$ cat src/rtl/gf_lsb_serial_mult_if.sv
// Operand/result handshake bundle for the digit-serial GF(2^M) multiplier.
// The master side issues operands and accepts results; the slave side is the multiplier.
interface gf_lsb_serial_mult_if #(
    parameter int M = 8
);
    logic         in_valid;
    logic         in_ready;
    logic [M-1:0] a;
    logic [M-1:0] b;
    logic [M-1:0] poly;
    logic         out_valid;
    logic         out_ready;
    logic [M-1:0] p;
    logic         busy;

    modport master (
        output in_valid, a, b, poly, out_ready,
        input  in_ready, out_valid, p, busy
    );

    modport slave (
        input  in_valid, a, b, poly, out_ready,
        output in_ready, out_valid, p, busy
    );
endinterface

$ cat src/rtl/gf_lsb_serial_mult.sv
// Digit-serial LSB-first GF(2^M) multiplier, D bits of b per cycle; result valid M/D cycles after accept.
// Result held in DONE until out_ready; a new operation can be accepted on the same edge the result retires.
module gf_lsb_serial_mult #(
    parameter int M = 8,
    parameter int D = 1
) (
    input  logic              clk,
    input  logic              rst,
    gf_lsb_serial_mult_if.slave bus
);
    localparam int            NDIG = M / D;
    localparam int            CW   = (NDIG > 1) ? $clog2(NDIG) : 1;
    localparam logic [CW-1:0] LAST = CW'(NDIG - 1);

    typedef enum logic [1:0] {IDLE, RUN, DONE} state_t;

    state_t        state_q;
    logic [M-1:0]  a_q;
    logic [M-1:0]  b_q;
    logic [M-1:0]  poly_q;
    logic [M-1:0]  acc_q;
    logic [M-1:0]  p_q;
    logic [CW-1:0] cnt_q;
    logic          out_valid_q;
    logic          busy_q;

    logic [M-1:0]  a_d;
    logic [M-1:0]  acc_d;
    logic [M-1:0]  b_d;
    logic          accept;
    logic          retire;

    assign bus.in_ready  = !rst && (state_q == IDLE || (state_q == DONE && bus.out_ready));
    assign accept        = bus.in_valid && bus.in_ready;
    assign retire        = out_valid_q && bus.out_ready;
    assign bus.out_valid = out_valid_q;
    assign bus.p         = p_q;
    assign bus.busy      = busy_q;

    // Each bit-step accumulates the current a before multiplying a by x and reducing.
    always_comb begin
        a_d   = a_q;
        acc_d = acc_q;
        for (int j = 0; j < D; j++) begin
            if (b_q[j]) begin
                acc_d = acc_d ^ a_d;
            end
            a_d = {a_d[M-2:0], 1'b0} ^ (a_d[M-1] ? poly_q : '0);
        end
        b_d = b_q >> D;
    end

    always_ff @(posedge clk) begin
        if (rst) begin
            state_q     <= IDLE;
            a_q         <= '0;
            b_q         <= '0;
            poly_q      <= '0;
            acc_q       <= '0;
            p_q         <= '0;
            cnt_q       <= '0;
            out_valid_q <= 1'b0;
            busy_q      <= 1'b0;
        end else if (accept) begin
            // Covers both the IDLE start and the DONE retire-and-restart overlap.
            a_q         <= bus.a;
            b_q         <= bus.b;
            poly_q      <= bus.poly;
            acc_q       <= '0;
            cnt_q       <= '0;
            out_valid_q <= 1'b0;
            busy_q      <= 1'b1;
            state_q     <= RUN;
        end else begin
            case (state_q)
                RUN: begin
                    a_q   <= a_d;
                    acc_q <= acc_d;
                    b_q   <= b_d;
                    cnt_q <= cnt_q + CW'(1);
                    if (cnt_q == LAST) begin
                        p_q         <= acc_d;
                        out_valid_q <= 1'b1;
                        busy_q      <= 1'b0;
                        state_q     <= DONE;
                    end
                end
                DONE: begin
                    if (retire) begin
                        out_valid_q <= 1'b0;
                        state_q     <= IDLE;
                    end
                end
                default: state_q <= IDLE;
            endcase
        end
    end
endmodule

$ cat src/flat_wrapper.sv
// flat-port wrapper written by rule: the top's interface ports become plain ports
module gf_lsb_serial_mult_flat 
#(
    parameter int M = 8,
    parameter int D = 1
)
  (clk, rst, bus_in_valid, bus_a, bus_b, bus_poly, bus_out_ready, bus_in_ready, bus_out_valid, bus_p, bus_busy);
  gf_lsb_serial_mult_if #(.M(M)) bus_i ();
  input  logic clk;
  input  logic rst;
  input wire logic [$bits(bus_i.in_valid)-1:0] bus_in_valid;
  input wire logic [$bits(bus_i.a)-1:0] bus_a;
  input wire logic [$bits(bus_i.b)-1:0] bus_b;
  input wire logic [$bits(bus_i.poly)-1:0] bus_poly;
  input wire logic [$bits(bus_i.out_ready)-1:0] bus_out_ready;
  output wire logic [$bits(bus_i.in_ready)-1:0] bus_in_ready;
  output wire logic [$bits(bus_i.out_valid)-1:0] bus_out_valid;
  output wire logic [$bits(bus_i.p)-1:0] bus_p;
  output wire logic [$bits(bus_i.busy)-1:0] bus_busy;
  assign bus_i.in_valid = bus_in_valid;
  assign bus_i.a = bus_a;
  assign bus_i.b = bus_b;
  assign bus_i.poly = bus_poly;
  assign bus_i.out_ready = bus_out_ready;
  assign bus_in_ready = bus_i.in_ready;
  assign bus_out_valid = bus_i.out_valid;
  assign bus_p = bus_i.p;
  assign bus_busy = bus_i.busy;
  gf_lsb_serial_mult #(.M(M), .D(D)) u_core (.clk(clk), .rst(rst), .bus(bus_i));
endmodule
$ cat config.mk
export PLATFORM = ihp-sg13g2
export DESIGN_NAME = gf_lsb_serial_mult_flat
export DESIGN_NICKNAME = d
export VERILOG_FILES = /design/src/rtl/gf_lsb_serial_mult_if.sv /design/src/rtl/gf_lsb_serial_mult.sv /design/src/flat_wrapper.sv
export SDC_FILE = /design/constraint.sdc
export NUM_CORES = 1
export LEC_CHECK = 0
export BUFFER_PORTS_ARGS = -buffer_cell sg13g2_buf_2
export CAP_MARGIN = 20
export CORE_MARGIN = 25
export CORE_UTILIZATION = 45
export DETAILED_ROUTE_END_ITERATION = 6
export GPL_ROUTABILITY_DRIVEN = 0
export PLACE_DENSITY = 0.71
export SYNTH_ARGS = -nofsm -noshare
export SYNTH_HDL_FRONTEND = slang
export SYNTH_SLANG_ARGS = --single-unit
$ cat constraint.sdc
create_clock -name clk -period 1.05 [get_ports clk]
set_input_delay 0.0525 -clock clk [delete_from_list [all_inputs] [get_ports clk]]
set_output_delay 0.0525 -clock clk [all_outputs]
set_load 0.1 [all_outputs]
$ cat ihp-sg13g2_excerpts/config.mk
# From ihp-sg13g2/config.mk (excerpt)
# A value set with ?= is a default, which the design's own settings replace.
export DONT_USE_CELLS += \
sg13g2_lgcp_1 \
sg13g2_sighold \
sg13g2_slgcp_1 \
sg13g2_dfrbp_2
export MIN_ROUTING_LAYER    ?= Metal2
export MAX_ROUTING_LAYER    ?= Metal5
$ cat ihp-sg13g2_excerpts/tech.lef
# From ihp-sg13g2/lef/sg13g2_tech.lef (excerpt)
LAYER Metal1
  TYPE ROUTING ;
  DIRECTION HORIZONTAL ;
  PITCH 0.42 ;
  WIDTH 0.16 ;
END Metal1
LAYER Metal2
  TYPE ROUTING ;
  DIRECTION VERTICAL ;
  PITCH 0.48 ;
  WIDTH 0.20 ;
END Metal2
LAYER Metal3
  TYPE ROUTING ;
  DIRECTION HORIZONTAL ;
  PITCH 0.42 ;
  WIDTH 0.20 ;
END Metal3
LAYER Metal4
  TYPE ROUTING ;
  DIRECTION VERTICAL ;
  PITCH 0.48 ;
  WIDTH 0.20 ;
END Metal4
LAYER Metal5
  TYPE ROUTING ;
  DIRECTION HORIZONTAL ;
  PITCH 0.42 ;
  WIDTH 0.20 ;
END Metal5
# From ihp-sg13g2/lef/sg13g2_stdcell.lef (excerpt)
SITE CoreSite
  CLASS CORE ;
  SIZE 0.48 BY 3.78 ;
END CoreSite
$ cat ihp-sg13g2_excerpts/setRC.tcl
# From ihp-sg13g2/setRC.tcl (excerpt)
# Resistance in kohm and capacitance in pF, per um of wire. Final timing uses extracted values instead.
set_layer_rc -layer Metal2 -resistance 2.53519E-03 -capacitance 1.69121E-04
set_layer_rc -layer Metal3 -resistance 1.54329E-03 -capacitance 1.82832E-04
set_layer_rc -layer Metal4 -resistance 6.31424E-04 -capacitance 1.66454E-04
set_layer_rc -layer Metal5 -resistance 6.84051E-04 -capacitance 8.57431E-05
set_wire_rc -signal -resistance 2.07259E-03 -capacitance 1.73072E-04
set_wire_rc -clock -resistance 2.48603E-03 -capacitance 1.44812E-04
$ cat ihp-sg13g2_excerpts/cells.lib
/* Excerpt of the cell library that the flow read, with its values unchanged. It holds, for a
   selection of cell families, the type with the most instances after synthesis of the first run.
   Some cells of the worst setup path after synthesis of the first run are included. Delay tables
   are given for some arcs of that path, cut to the rows and columns near its slews and loads. Of an
   arc's conditions, only those that set its delay on the path are kept. Other cells, attributes and
   tables are omitted. */
/* ihp-sg13g2/lib/sg13g2_stdcell_typ_1p20V_25C.lib */
library (sg13g2_stdcell_typ_1p20V_25C) {
  delay_model : table_lookup;
  capacitive_load_unit (1,pf);
  leakage_power_unit : "1pW";
  time_unit : "1ns";
  voltage_unit : "1V";
  input_threshold_pct_fall : 50;
  input_threshold_pct_rise : 50;
  nom_temperature : 25;
  nom_voltage : 1.2;
  output_threshold_pct_fall : 50;
  output_threshold_pct_rise : 50;
  slew_lower_threshold_pct_fall : 20;
  slew_lower_threshold_pct_rise : 20;
  slew_upper_threshold_pct_fall : 80;
  slew_upper_threshold_pct_rise : 80;
  operating_conditions (sg13g2_stdcell_typ_1p20V_25C) {
    process : 1;
    temperature : 25;
    voltage : 1.2;
  }
  lu_table_template (TIMING_DELAY_7x7ds1) {
    variable_1 : input_net_transition;
    variable_2 : total_output_net_capacitance;
  }
  cell (sg13g2_a221oi_1) {
    area : 14.5152;
    pin (Y) {
      direction : "output";
      function : "!((A1*A2)+(B1*B2)+C1)";
      timing () {
        related_pin : "A2";
        timing_sense : negative_unate;
        timing_type : combinational;
        when : "(A1 * !B1 * !B2 * !C1)";
        cell_fall (TIMING_DELAY_7x7ds1) {
          index_1 ("0.6408, 1.263");
          index_2 ("0.001, 0.0234, 0.039");
          values ( \
            "0.198737, 0.371859, 0.460826", \
            "0.266986, 0.505638, 0.619567" \
          );
        }
      }
    }
    pin (A1) {
      direction : "input";
      capacitance : 0.00296655;
    }
    pin (A2) {
      direction : "input";
      capacitance : 0.00300247;
    }
    pin (B1) {
      direction : "input";
      capacitance : 0.00292453;
    }
    pin (B2) {
      direction : "input";
      capacitance : 0.00302059;
    }
    pin (C1) {
      direction : "input";
      capacitance : 0.0028559;
    }
  }
  cell (sg13g2_dfrbpq_1) {
    area : 48.9888;
    cell_leakage_power : 510.516;
    pin (Q) {
      direction : "output";
      function : "IQ";
      timing () {
        related_pin : "CLK";
        timing_sense : non_unate;
        timing_type : rising_edge;
        cell_fall (TIMING_DELAY_7x7ds1) {
          index_1 ("0.0186, 0.0966");
          index_2 ("0.001, 0.0234, 0.039");
          values ( \
            "0.154285, 0.209118, 0.243731", \
            "0.191894, 0.246853, 0.281603" \
          );
        }
      }
    }
    pin (CLK) {
      direction : "input";
      capacitance : 0.00276968;
    }
    pin (D) {
      direction : "input";
      capacitance : 0.00141962;
    }
    pin (RESET_B) {
      direction : "input";
      capacitance : 0.00508666;
    }
    ff (IQ,IQN) {
      clear : "RESET_B'";
      clocked_on : "CLK";
      next_state : "D";
    }
  }
  cell (sg13g2_nand2_1) {
    area : 7.2576;
    cell_leakage_power : 81.2456;
    pin (Y) {
      direction : "output";
      function : "!(A*B)";
    }
    pin (A) {
      direction : "input";
      capacitance : 0.00288593;
    }
    pin (B) {
      direction : "input";
      capacitance : 0.00297812;
    }
  }
  cell (sg13g2_nor2_1) {
    area : 7.2576;
    cell_leakage_power : 82.9235;
    pin (Y) {
      direction : "output";
      function : "!(A+B)";
    }
    pin (A) {
      direction : "input";
      capacitance : 0.00304068;
    }
    pin (B) {
      direction : "input";
      capacitance : 0.00291906;
    }
  }
  cell (sg13g2_nor2b_2) {
    area : 12.7008;
    pin (Y) {
      direction : "output";
      function : "!(A+!B_N)";
      timing () {
        related_pin : "B_N";
        timing_sense : positive_unate;
        timing_type : combinational;
        cell_fall (TIMING_DELAY_7x7ds1) {
          index_1 ("0.0186, 0.0966");
          index_2 ("0.001, 0.0468");
          values ( \
            "0.0700496, 0.129777", \
            "0.10684, 0.167617" \
          );
        }
      }
    }
    pin (A) {
      direction : "input";
      capacitance : 0.00567165;
    }
    pin (B_N) {
      direction : "input";
      capacitance : 0.00268047;
    }
  }
  cell (sg13g2_nor3_1) {
    area : 9.072;
    pin (Y) {
      direction : "output";
      function : "!(A+B+C)";
      timing () {
        related_pin : "C";
        timing_sense : negative_unate;
        timing_type : combinational;
        cell_rise (TIMING_DELAY_7x7ds1) {
          index_1 ("0.0186, 0.0966, 0.174");
          index_2 ("0.001, 0.0234");
          values ( \
            "0.05497, 0.255903", \
            "0.079928, 0.28532", \
            "0.0963977, 0.315647" \
          );
        }
      }
    }
    pin (A) {
      direction : "input";
      capacitance : 0.00301098;
    }
    pin (B) {
      direction : "input";
      capacitance : 0.00302226;
    }
    pin (C) {
      direction : "input";
      capacitance : 0.00289876;
    }
  }
  cell (sg13g2_nor3_2) {
    area : 16.3296;
    pin (Y) {
      direction : "output";
      function : "!(A+B+C)";
      timing () {
        related_pin : "C";
        timing_sense : negative_unate;
        timing_type : combinational;
        cell_rise (TIMING_DELAY_7x7ds1) {
          index_1 ("0.0186, 0.0966");
          index_2 ("0.078, 0.1296");
          values ( \
            "0.390759, 0.617562", \
            "0.420789, 0.648393" \
          );
        }
      }
    }
    pin (A) {
      direction : "input";
      capacitance : 0.00575969;
    }
    pin (B) {
      direction : "input";
      capacitance : 0.0057518;
    }
    pin (C) {
      direction : "input";
      capacitance : 0.00557185;
    }
  }
}
=== Cells and area after synthesis of the first run, for the excerpt's cell types ===
{| class="wikitable"
|+ Instances and area
! library cell !! count !! total area (um^2)
|-
| nor2_1 || 57 || 413.7
|-
| dfrbpq_1 || 47 || 2302.5
|-
| nand2_1 || 34 || 246.8
|-
| nor3_1 || 16 || 145.2
|-
| a221oi_1 || 8 || 116.1
|-
| nor3_2 || 1 || 16.3
|-
| nor2b_2 || 1 || 12.7
|-
| other types (26) || 98 || 1208.4
|-
| all cells || 262 || 4461.6
|}

=== Slew, load and delay along the worst setup path after synthesis of the first run ===
OpenSTA, ideal clock, no wires.

* Path type: reg-to-reg
* Clock arrival at the launching flip-flop: 0.0000 ns

{| class="wikitable"
|+ Arc by arc
! library cell !! timing arc !! edges !! input slew (ns) !! load capacitance (pF) !! arc delay (ns)
|-
| dfrbpq_1 || CLK to Q || rise to fall || 0.0000 || 0.0106 || 0.1688
|-
| nor2b_2 || B_N to Y || fall to fall || 0.0420 || 0.0188 || 0.1044
|-
| nor3_2 || C to Y || fall to rise || 0.0469 || 0.1244 || 0.6059
|-
| a221oi_1 || A2 to Y || rise to fall || 0.7919 || 0.0028 || 0.2307
|-
| nor3_1 || C to Y || fall to rise || 0.1657 || 0.0014 || 0.0986
|}

* Arrival time: 1.2084 ns
* Data required time: 0.9140 ns
* Path slack: -0.2944 ns

==> results.txt, run 1 <==
final wirelength - 7707 µm
Worst slew margin - 0.9121
Synth top area share - 0.5161
register share of total power - 0.710
Final Hold Fails - 0
count leader, synth - nor2_1
Final Max Slew Viols - 0
CTS Root Cell - buf_4
Filler cells - 500
crit-path max FO - 6
Pwr Total - 3591 µW
worst-margin pin slew - 0.2203 ns
Port Buf Inserts - 38
row count - 25
Floorplan Core Area - 9344 µm²
clk slew on worst S/H paths - 0.05 ns
pins over their fanout limit - 0
fmax - 1022 MHz
share of cells above drive strength 1 - 0.1859
drt drc - 0
top cells by area, synth - dfrbpq_1, nor2_1, nand2_1, xnor2_1, nor3_1
Iteration-0 DRC Markers - 58
most frequent cells after synthesis - nor2_1, dfrbpq_1, nand2_1
DP HPWL - 6025 µm
diodes inserted - 0
Finished Layout Cells - 382
die width - 149.6 µm
# IOs - 39
worst hold-check path type - input port to register
final instance area - 5512 µm²
setup TNS - 0 ns
Cell variety after synth - 33
Worst Path Required - 1.15 ns
first-pass GRT wire length - 12540 µm
Initial Utilization - 0.4775
full die area - 22370 µm²
vias - 1958
status - finished, final reports clean
Clock power frac - 0.194
Max Root-Sink Buffers - 2
Clock Latency Late Sink - 0.23 ns
leakage - 0.2669 µW
CP Class - register to register
H-Tree Depth - 3
Mean Syn Cell Area - 17.03 µm²
Pint - 2989 µW
final setup violation count - 0
Mapped Area - 4462 µm²
GRT Overall Usage - 0.05002
clk sink count - 47
GRT Residual Overflow - 0
Layout Utilization - 0.5899
largest net degree at the start of global routing - 9
max cap viols - 0
Mapped Cells - 262
Comb pwr share - 0.096
DRT antenna net count - 0
RSZ-0062 raised after global routing - true
Crit. End Element - register
Top FF cell, synth - dfrbpq_1
placed cell areas - 5068 µm²
register area share after synthesis - 0.5161
switching power - 600.8 µW
Setup crit start kind - register
FF/Latch Area - 2304 µm²
tap cells - 0
CP arrival - 1.08 ns
PD cells - 651.4 nW/µm²
CTS tree - done
fin crit share - 0.9318
Multi-input gate area - 1874 µm²
DR pass1 iterations - 4
Final nets - 411
vias in the first global route - 2102
area leader, netlist - dfrbpq_1
Routed wire per std cell - 20.18 µm
DR vias/cell - 5.126
Max rail drop VDD - 6220 µV
Synth warnings - 1
Vert. Die Dim - 149.6 µm
#FFs+latches synth - 47
switching part of the total - 0.1673
Layout Skew - 0.004617 ns
dpl cells - 355
Area Growth Syn to Fin - 23.55%
Tmin final - 0.9784 ns
Num CTS Buffers - 9
initial antenna violation count - 0
metal layers:
metal   part of all wire  routed length [µm]  vias up  global-route usage
Metal1                 -                   -     1099                   -
Metal2              0.56                4319      847              0.1265
Metal3              0.43                3322       12             0.07898
Metal4            0.0084                  65        0                   0
Metal5                 0                   0        -                   0
cells by family after synthesis:
group	Yosys count	synth area share
flops	47	0.5161
buf+inv	19	0.06710
compound gates	24	0.05937
other cells	1	0.001627
simple gates	145	0.2712
xor+xnor	26	0.08459
cell type report:
cell class	count	share of cell area
tie	47	0.06188
multi-input combinational	195	0.3400
sequential	47	0.4180
clock buffer	9	0.02370
timing repair buffer	81	0.1524
inverter	2	0.002962
clock inverter	1	0.0009875
worst paths after layout:
| kind | from | to | cells after the start | slack (ns) |
|---|---|---|---|---|
| hold reg to reg | u_core.poly_q[1] | u_core.poly_q[1] | 2 | 0.30 |
| setup reg to reg | u_core.state_q[1] | u_core.b_q[3] | 5 | 0.07 |
| setup / recovery | u_core.state_q[1] | u_core.b_q[3] | 5 | 0.07 |
| hold / removal | bus_poly[4] | u_core.poly_q[4] | 3 | 0.004 |
critical path, stage by stage (launching register included):
cell and delay (ns):
dfrbpq_1 0.22, nor2b_2 0.18, or4_1 0.16, buf_2 0.13
nor2_1 0.05, nor3_1 0.11
cell usage in the layout, fill, tap and decap left out, types with 3 or more instances in the layout:
| master | n |
|---|---|
| dfrbpq_1 | 46 |
| a21oi_1 | 13 |
| buf_2 | 44 |
| nor4_1 | 6 |
| buf_4 | 11 |
| nand3_1 | 11 |
| tiehi | 47 |
| xor2_1 | 10 |
| xnor2_1 | 16 |
| nand2b_2 | 3 |
| nor3_1 | 16 |
| and2_1 | 7 |
| buf_1 | 20 |
| dlygate4sd3_1 | 12 |
| nand2_1 | 34 |
| a221oi_1 | 8 |
| buf_8 | 3 |
| nor2_1 | 57 |
through the flow:
stage / hold slack [ns] / setup WS, ns
after floorplan: 0.1583 / -0.2944
after global placement: 0.2236 / 0.03104
after detailed placement: 0.2278 / -0.006395
after CTS: 0.002516 / 0.02346
after global routing: 0.0004322 / -0.03165
final: 0.004216 / 0.07163
sequential cells by signal, indices dropped and copies added (netlist names):
signal                count
u_core.poly_q             8
u_core.bus.out_valid      1
u_core.bus.p              8
u_core.acc_q              8
u_core.state_q            2
u_core.a_q                8
u_core.cnt_q              3
u_core.b_q                8
u_core.bus.busy           1
power groups by stage:
stage,Combinational [µW],Clock [µW],Sequential (µW)
finish,346,697,2550
detailed placement,290,0,2580
global route,387,799,2550
global placement,286,0,2580
floorplan,227,0,2570
CTS,329,727,2550
timing repair:
item / CTS / global route
endpoints found under the hold margin: 11 / 1
setup buffers: 1 / 4
resized for setup: 2 / 8
cloned: 0 / 0
hold buffers: 11 / 1
setup endpoints to repair: 2 / 40
pin swaps: 0 / 2
Power figures use the tool's default switching activity.
==> run 2: changes to the inputs <==
--- a/config.mk
+++ b/config.mk
@@ -9,6 +9,7 @@
 export CAP_MARGIN = 20
 export CORE_MARGIN = 25
 export CORE_UTILIZATION = 45
+export CTS_CLUSTER_SIZE = 5
 export DETAILED_ROUTE_END_ITERATION = 6
 export GPL_ROUTABILITY_DRIVEN = 0
 export PLACE_DENSITY = 0.71
==> constraint.sdc (replaced) <==
create_clock -name clk -period 1.05 [get_ports clk]
set_input_delay 0.21 -clock clk [delete_from_list [all_inputs] [get_ports clk]]
set_output_delay 0.21 -clock clk [all_outputs]
set_load 0.1 [all_outputs]
==> results.txt, run 2 (same netlist as run 1, synthesis figures left out) <==
Initial Utilization - 0.4775 (unchanged)
Final Hold Fails - 0 (unchanged)
Floorplan Core Area - 9344 µm² (unchanged)
pins over their fanout limit - 0 (unchanged)
placed cell areas - 5115 µm² (was 5068 µm²)
most frequent cells in the layout - nor2_1, tiehi, buf_2 (was nor2_1, tiehi, dfrbpq_1)
Iteration-0 DRC Markers - 120 (was 58)
# IOs - 39 (unchanged)
crit-path max FO - 4 (was 6)
diodes inserted - 0 (unchanged)
final instance area - 5470 µm² (was 5512 µm²)
DR pass1 iterations - 4 (unchanged)
Crit. End Element - output port (was register)
PD cells - 655.4 nW/µm² (was 651.4 nW/µm²)
CTS Root Cell - buf_4 (unchanged)
first-pass GRT wire length - 12660 µm (was 12540 µm)
full die area - 22370 µm² (unchanged)
max cap viols - 0 (unchanged)
clk slew on worst S/H paths - 0.05 ns (about the same)
Worst Path Required - 0.84 ns (was 1.15 ns)
CTS tree - done (unchanged)
RSZ-0062 raised after global routing - true (unchanged)
delay-heaviest family, CP - simple AND/OR/NAND/NOR gates (unchanged)
CP Class - register to output port (was register to register)
worst-path cell chain - nor2b_2, nor3_2, buf_8, buf_16 (was nor2b_2, or4_1, buf_2, nor2_1, nor3_1)
Buf+Inv Stages, Crit Path - 2 (was 1)
Pwr Total - 3585 µW (was 3591 µW)
largest net degree at the start of global routing - 9 (unchanged)
Layout Utilization - 0.5854 (was 0.5899)
Setup crit start kind - register (unchanged)
initial antenna violation count - 0 (unchanged)
Routed wire per std cell - 21.30 µm (was 20.18 µm)
Metal4 routed WL - 161 µm (was 65 µm)
register share of total power - 0.711 (was 0.710)
Finished Layout Cells - 378 (was 382)
status - finished, final reports clean (unchanged)
Comb pwr share - 0.097 (was 0.096)
Max rail drop VDD - 8885 µV (was 6220 µV)
Clock Latency Late Sink - 0.23 ns (about the same)
Area Growth Syn to Fin - 22.61% (was 23.55%)
leakage - 0.2641 µW (was 0.2669 µW)
Layout Skew - 0.004612 ns (was 0.004617 ns)
worst hold-check path type - input port to register (unchanged)
fmax - 956.0 MHz (was 1022 MHz)
clk sink count - 47 (unchanged)
Final Max Slew Viols - 0 (unchanged)
switching power - 606.4 µW (was 600.8 µW)
setup TNS - 0 ns (unchanged)
vias - 1968 (was 1958)
row count - 25 (unchanged)
Num CTS Buffers - 9 (unchanged)
DR vias/cell - 5.206 (was 5.126)
worst-margin pin slew - 0.2175 ns (was 0.2203 ns)
wl on Metal2 - 4534 µm (was 4319 µm)
share of cells above drive strength 1 - 0.2222 (was 0.1859)
dpl cells - 357 (was 355)
Clock power frac - 0.192 (was 0.194)
H-Tree Depth - 3 (unchanged)
max incr delay on CP - 0.20 ns (was 0.22 ns)
Vert. Die Dim - 149.6 µm (unchanged)
Tmin final - 1.046 ns (was 0.9784 ns)
Final nets - 407 (was 411)
Filler cells - 517 (was 500)
CP arrival - 0.84 ns (was 1.08 ns)
Pint - 2979 µW (was 2989 µW)
DP HPWL - 6351 µm (was 6025 µm)
drt drc - 0 (unchanged)
fin crit share - 0.9963 (was 0.9318)
tap cells - 0 (unchanged)
slowest stage cell, crit path - dfrbpq_2 (was dfrbpq_1)
final wirelength - 8050 µm (was 7707 µm)
GRT Residual Overflow - 0 (unchanged)
WL Metal3 - 3355 µm (was 3322 µm)
vias in the first global route - 2039 (was 2102)
Worst slew margin - 0.9133 (was 0.9121)
DRT antenna net count - 0 (unchanged)
GRT Overall Usage - 0.05197 (was 0.05002)
switching part of the total - 0.1691 (was 0.1673)
Port Buf Inserts - 38 (unchanged)
die width - 149.6 µm (unchanged)
Max Root-Sink Buffers - 2 (unchanged)
final setup violation count - 0 (unchanged)
most common cell after layout, fill and taps aside - nor2_1 (unchanged)
run 2: timing repair:
| item | 4_1_cts | 5_1_grt |
|---|---|---|
| pin swaps | 0 | 3 |
| endpoints found under the setup margin | 8 | 40 |
| cloned | 0 | 0 |
| hold buffers | 0 | 0 |
| resized for setup | 9 | 19 |
| setup buffers | 5 | 7 |
run 2: layer usage:
metal   up-vias  share of wire  global-route usage
Metal1     1093              -                   -
Metal2      845           0.56              0.1356
Metal3       30           0.42             0.07818
Metal4        0          0.020           0.0008319
Metal5        -              0                   0
run 2: worst paths after layout:
path                                         from               end  slack (ns)  cells after the start
worst max-delay path            u_core.state_q[1]      bus_in_ready       0.004                      4
worst min register to register   u_core.poly_q[7]  u_core.poly_q[7]        0.30                      2
worst max register to register  u_core.state_q[1]  u_core.poly_q[1]        0.05                      6
worst min-delay path                  bus_poly[4]  u_core.poly_q[4]        0.15                      3
run 2: area by class of cell:
class / count / area [µm²] / share of cell area
tie cells: 47 / 341.1 / 0.06235
inverters: 2 / 16.33 / 0.002985
multi-input cells: 195 / 1936 / 0.3539
repair buffers: 77 / 734.8 / 0.1343
clock inverters: 1 / 5.443 / 0.0009950
clock buffers: 9 / 130.6 / 0.02388
flip-flops and latches: 47 / 2306 / 0.4216
run 2: metrics by stage:
stage	hold WS, ns	worst slack, ns
after CTS	0.1438	0.00003314
final	0.1523	0.003926
after floorplan	0.2764	-0.2966
after detailed placement	0.2919	-0.04787
after global placement	0.2923	0.02243
after global routing	0.1337	-0.07691
run 2: worst min-delay path: cells and delay by family:
family                 cells  cell delay (ns)
AOI/OAI and AO/OA          1             0.04
buffers and inverters      1             0.06
and+or+nand+nor            1             0.03
run 2: power by group through the flow:
stage | combinational, µW | clock [µW] | sequential [µW]
2_1_floorplan | 227 | 0 | 2570
3_3_place_gp | 299 | 0 | 2570
3_5_place_dp | 306 | 0 | 2580
4_1_cts | 320 | 711 | 2550
5_1_grt | 385 | 787 | 2550
6_report | 347 | 689 | 2550
==> run 3: changes to the inputs <==
--- a/config.mk
+++ b/config.mk
@@ -5,14 +5,14 @@
 export SDC_FILE = /design/constraint.sdc
 export NUM_CORES = 1
 export LEC_CHECK = 0
-export BUFFER_PORTS_ARGS = -buffer_cell sg13g2_buf_2
 export CAP_MARGIN = 20
 export CORE_MARGIN = 25
 export CORE_UTILIZATION = 45
 export CTS_CLUSTER_SIZE = 5
 export DETAILED_ROUTE_END_ITERATION = 6
+export DONT_BUFFER_PORTS = 1
 export GPL_ROUTABILITY_DRIVEN = 0
-export PLACE_DENSITY = 0.71
+export PLACE_DENSITY = 0.67
 export SYNTH_ARGS = -nofsm -noshare
 export SYNTH_HDL_FRONTEND = slang
 export SYNTH_SLANG_ARGS = --single-unit
==> results.txt, run 3 (same netlist as run 1, synthesis figures left out) <==
clk sink count - 47 (unchanged)
hold depth - 1 (was 3)
Iteration-0 DRC Markers - 70 (was 120)
H-Tree Depth - 3 (unchanged)
vias in the first global route - 1907 (was 2039)
drt drc - 0 (unchanged)
GRT Overall Usage - 0.04866 (was 0.05197)
status - finished, final reports clean (unchanged)
share of cells above drive strength 1 - 0.1268 (was 0.2222)
Vert. Die Dim - 149.6 µm (unchanged)
DR pass1 iterations - 4 (unchanged)
fmax - 961.5 MHz (was 956.0 MHz)
final wirelength - 7550 µm (was 8050 µm)
RSZ-0062 raised after global routing - true (unchanged)
FF/Latch Area - 2306 µm² (unchanged)
Pwr Total - 3500 µW (was 3585 µW)
Max Root-Sink Buffers - 2 (unchanged)
clk slew on worst S/H paths - 0.05 ns (about the same)
initial antenna violation count - 0 (unchanged)
Area Growth Syn to Fin - 12.53% (was 22.61%)
GRT Residual Overflow - 0 (unchanged)
Final nets - 368 (was 407)
diodes inserted - 0 (unchanged)
final setup margin - 0.009932 ns (was 0.003926 ns)
Worst Path Required - 0.84 ns (about the same)
Num CTS Buffers - 9 (unchanged)
Final Hold Fails - 0 (unchanged)
worst r2r src - u_core.state_q[1] (unchanged)
Max rail drop VDD - 8642 µV (was 8885 µV)
DRT antenna net count - 0 (unchanged)
PD cells - 697.2 nW/µm² (was 655.4 nW/µm²)
most common cell after layout, fill and taps aside - nor2_1 (unchanged)
r2r setup slk - 0.07 ns (was 0.05 ns)
tap cells - 0 (unchanged)
most frequent cells in the layout - nor2_1, tiehi, dfrbpq_1 (was nor2_1, tiehi, buf_2)
Routed wire per std cell - 22.27 µm (was 21.30 µm)
Multi-input gate area - 1853 µm² (was 1936 µm²)
crit path from - u_core.state_q[1] (unchanged)
# IOs - 39 (unchanged)
final setup violation count - 0 (unchanged)
crit-path max FO - 4 (unchanged)
worst-margin pin slew - 0.2386 ns (was 0.2175 ns)
largest net degree at the start of global routing - 39 (was 9)
Layout Skew - 0.006893 ns (was 0.004612 ns)
Reg2Reg Depth - 6 (unchanged)
vias - 1815 (was 1968)
worst r2r dst - u_core.b_q[1] (was u_core.poly_q[1])
Filler cells - 552 (was 517)
worst hold-check path type - input port to register (unchanged)
Clock Latency Late Sink - 0.23 ns (about the same)
worst setup path endpoint - bus_in_ready (unchanged)
pins over their fanout limit - 0 (unchanged)
full die area - 22370 µm² (unchanged)
Initial Utilization - 0.4775 (unchanged)
row count - 25 (unchanged)
CTS tree - done (unchanged)
CP arrival - 0.83 ns (was 0.84 ns)
DR vias/cell - 5.354 (was 5.206)
CTS Root Cell - buf_4 (unchanged)
CP Class - register to output port (unchanged)
pre-CTS setup slack - 0.04352 ns (was -0.04787 ns)
DP HPWL - 5833 µm (was 6351 µm)
leakage - 0.2855 µW (was 0.2641 µW)
fin crit share - 0.9905 (was 0.9963)
Worst slew margin - 0.9049 (was 0.9133)
Final Max Slew Viols - 0 (unchanged)
Tmin final - 1.040 ns (was 1.046 ns)
Setup crit start kind - register (unchanged)
max cap viols - 0 (unchanged)
Floorplan Core Area - 9344 µm² (unchanged)
first-pass GRT wire length - 11830 µm (was 12660 µm)
Crit. End Element - output port (unchanged)
die width - 149.6 µm (unchanged)
Port Buf Inserts - 0 (was 38)
## run 3: changes by cell type in the layout (fill, tap and decap cells not counted), sizes merged
cell  delta
buf     -39
## run 3: cell type report
type,instances,share of cell area
Clock inverter,1,0.001084
Sequential cell,47,0.4593
Clock buffer,9,0.02602
Tie cell,47,0.06794
Inverter,2,0.003253
Timing Repair Buffer,38,0.07336
Multi-Input combinational cell,195,0.3690
## run 3: repair_timing
item,CTS,global route
pin swaps,1,2
gates resized for setup,5,7
endpoints found under the hold margin,0,0
endpoints found under the setup margin,1,19
hold buffers,0,0
setup buffers,1,2
## run 3: through the flow
stage	util	TNS (ns)	cells	hold slack, ns	area, µm²
finish	0.5373	0	339	0.02810	5020
global route	0.5373	-0.04996	339	0.03695	5020
CTS	0.5309	0	337	0.04015	4961
detailed placement	0.5134	0	326	0.2855	4797
global placement	0.5134	0	326	0.2834	4797
floorplan	-	-2.414	308	0.2764	4795
## run 3: how the worst min path moves through the flow
stage                     start               end  slack [ns]
5_1_grt                     rst     u_core.b_q[3]        0.04
3_3_place_gp   u_core.poly_q[0]  u_core.poly_q[0]        0.28
2_1_floorplan  u_core.poly_q[0]  u_core.poly_q[0]        0.28
6_report                    rst  u_core.poly_q[1]        0.03
4_1_cts                     rst     u_core.b_q[7]        0.04
3_5_place_dp                rst     u_core.b_q[7]        0.29
## run 3: power breakdown
part | internal [µW] | switching (µW) | total [µW]
registers | 2510 | 43.0 | 2550
logic | 107 | 148 | 255
clock network | 318 | 377 | 695
## run 3: critical path, cell delays in order (launching register included)
cell	delay (ns)
dfrbpq_2	0.20
nor2b_2	0.11
nor3_2	0.13
buf_8	0.15
## run 3: per-layer routing
| metal | GRT usage | vias up | routed length (µm) |
|---|---|---|---|
| Metal2 | 0.1144 | 776 | 3936 |
| Metal1 | - | 1010 | - |
| Metal3 | 0.08345 | 27 | 3525 |
| Metal4 | 0 | 2 | 75 |
| Metal5 | 0 | - | 12 |
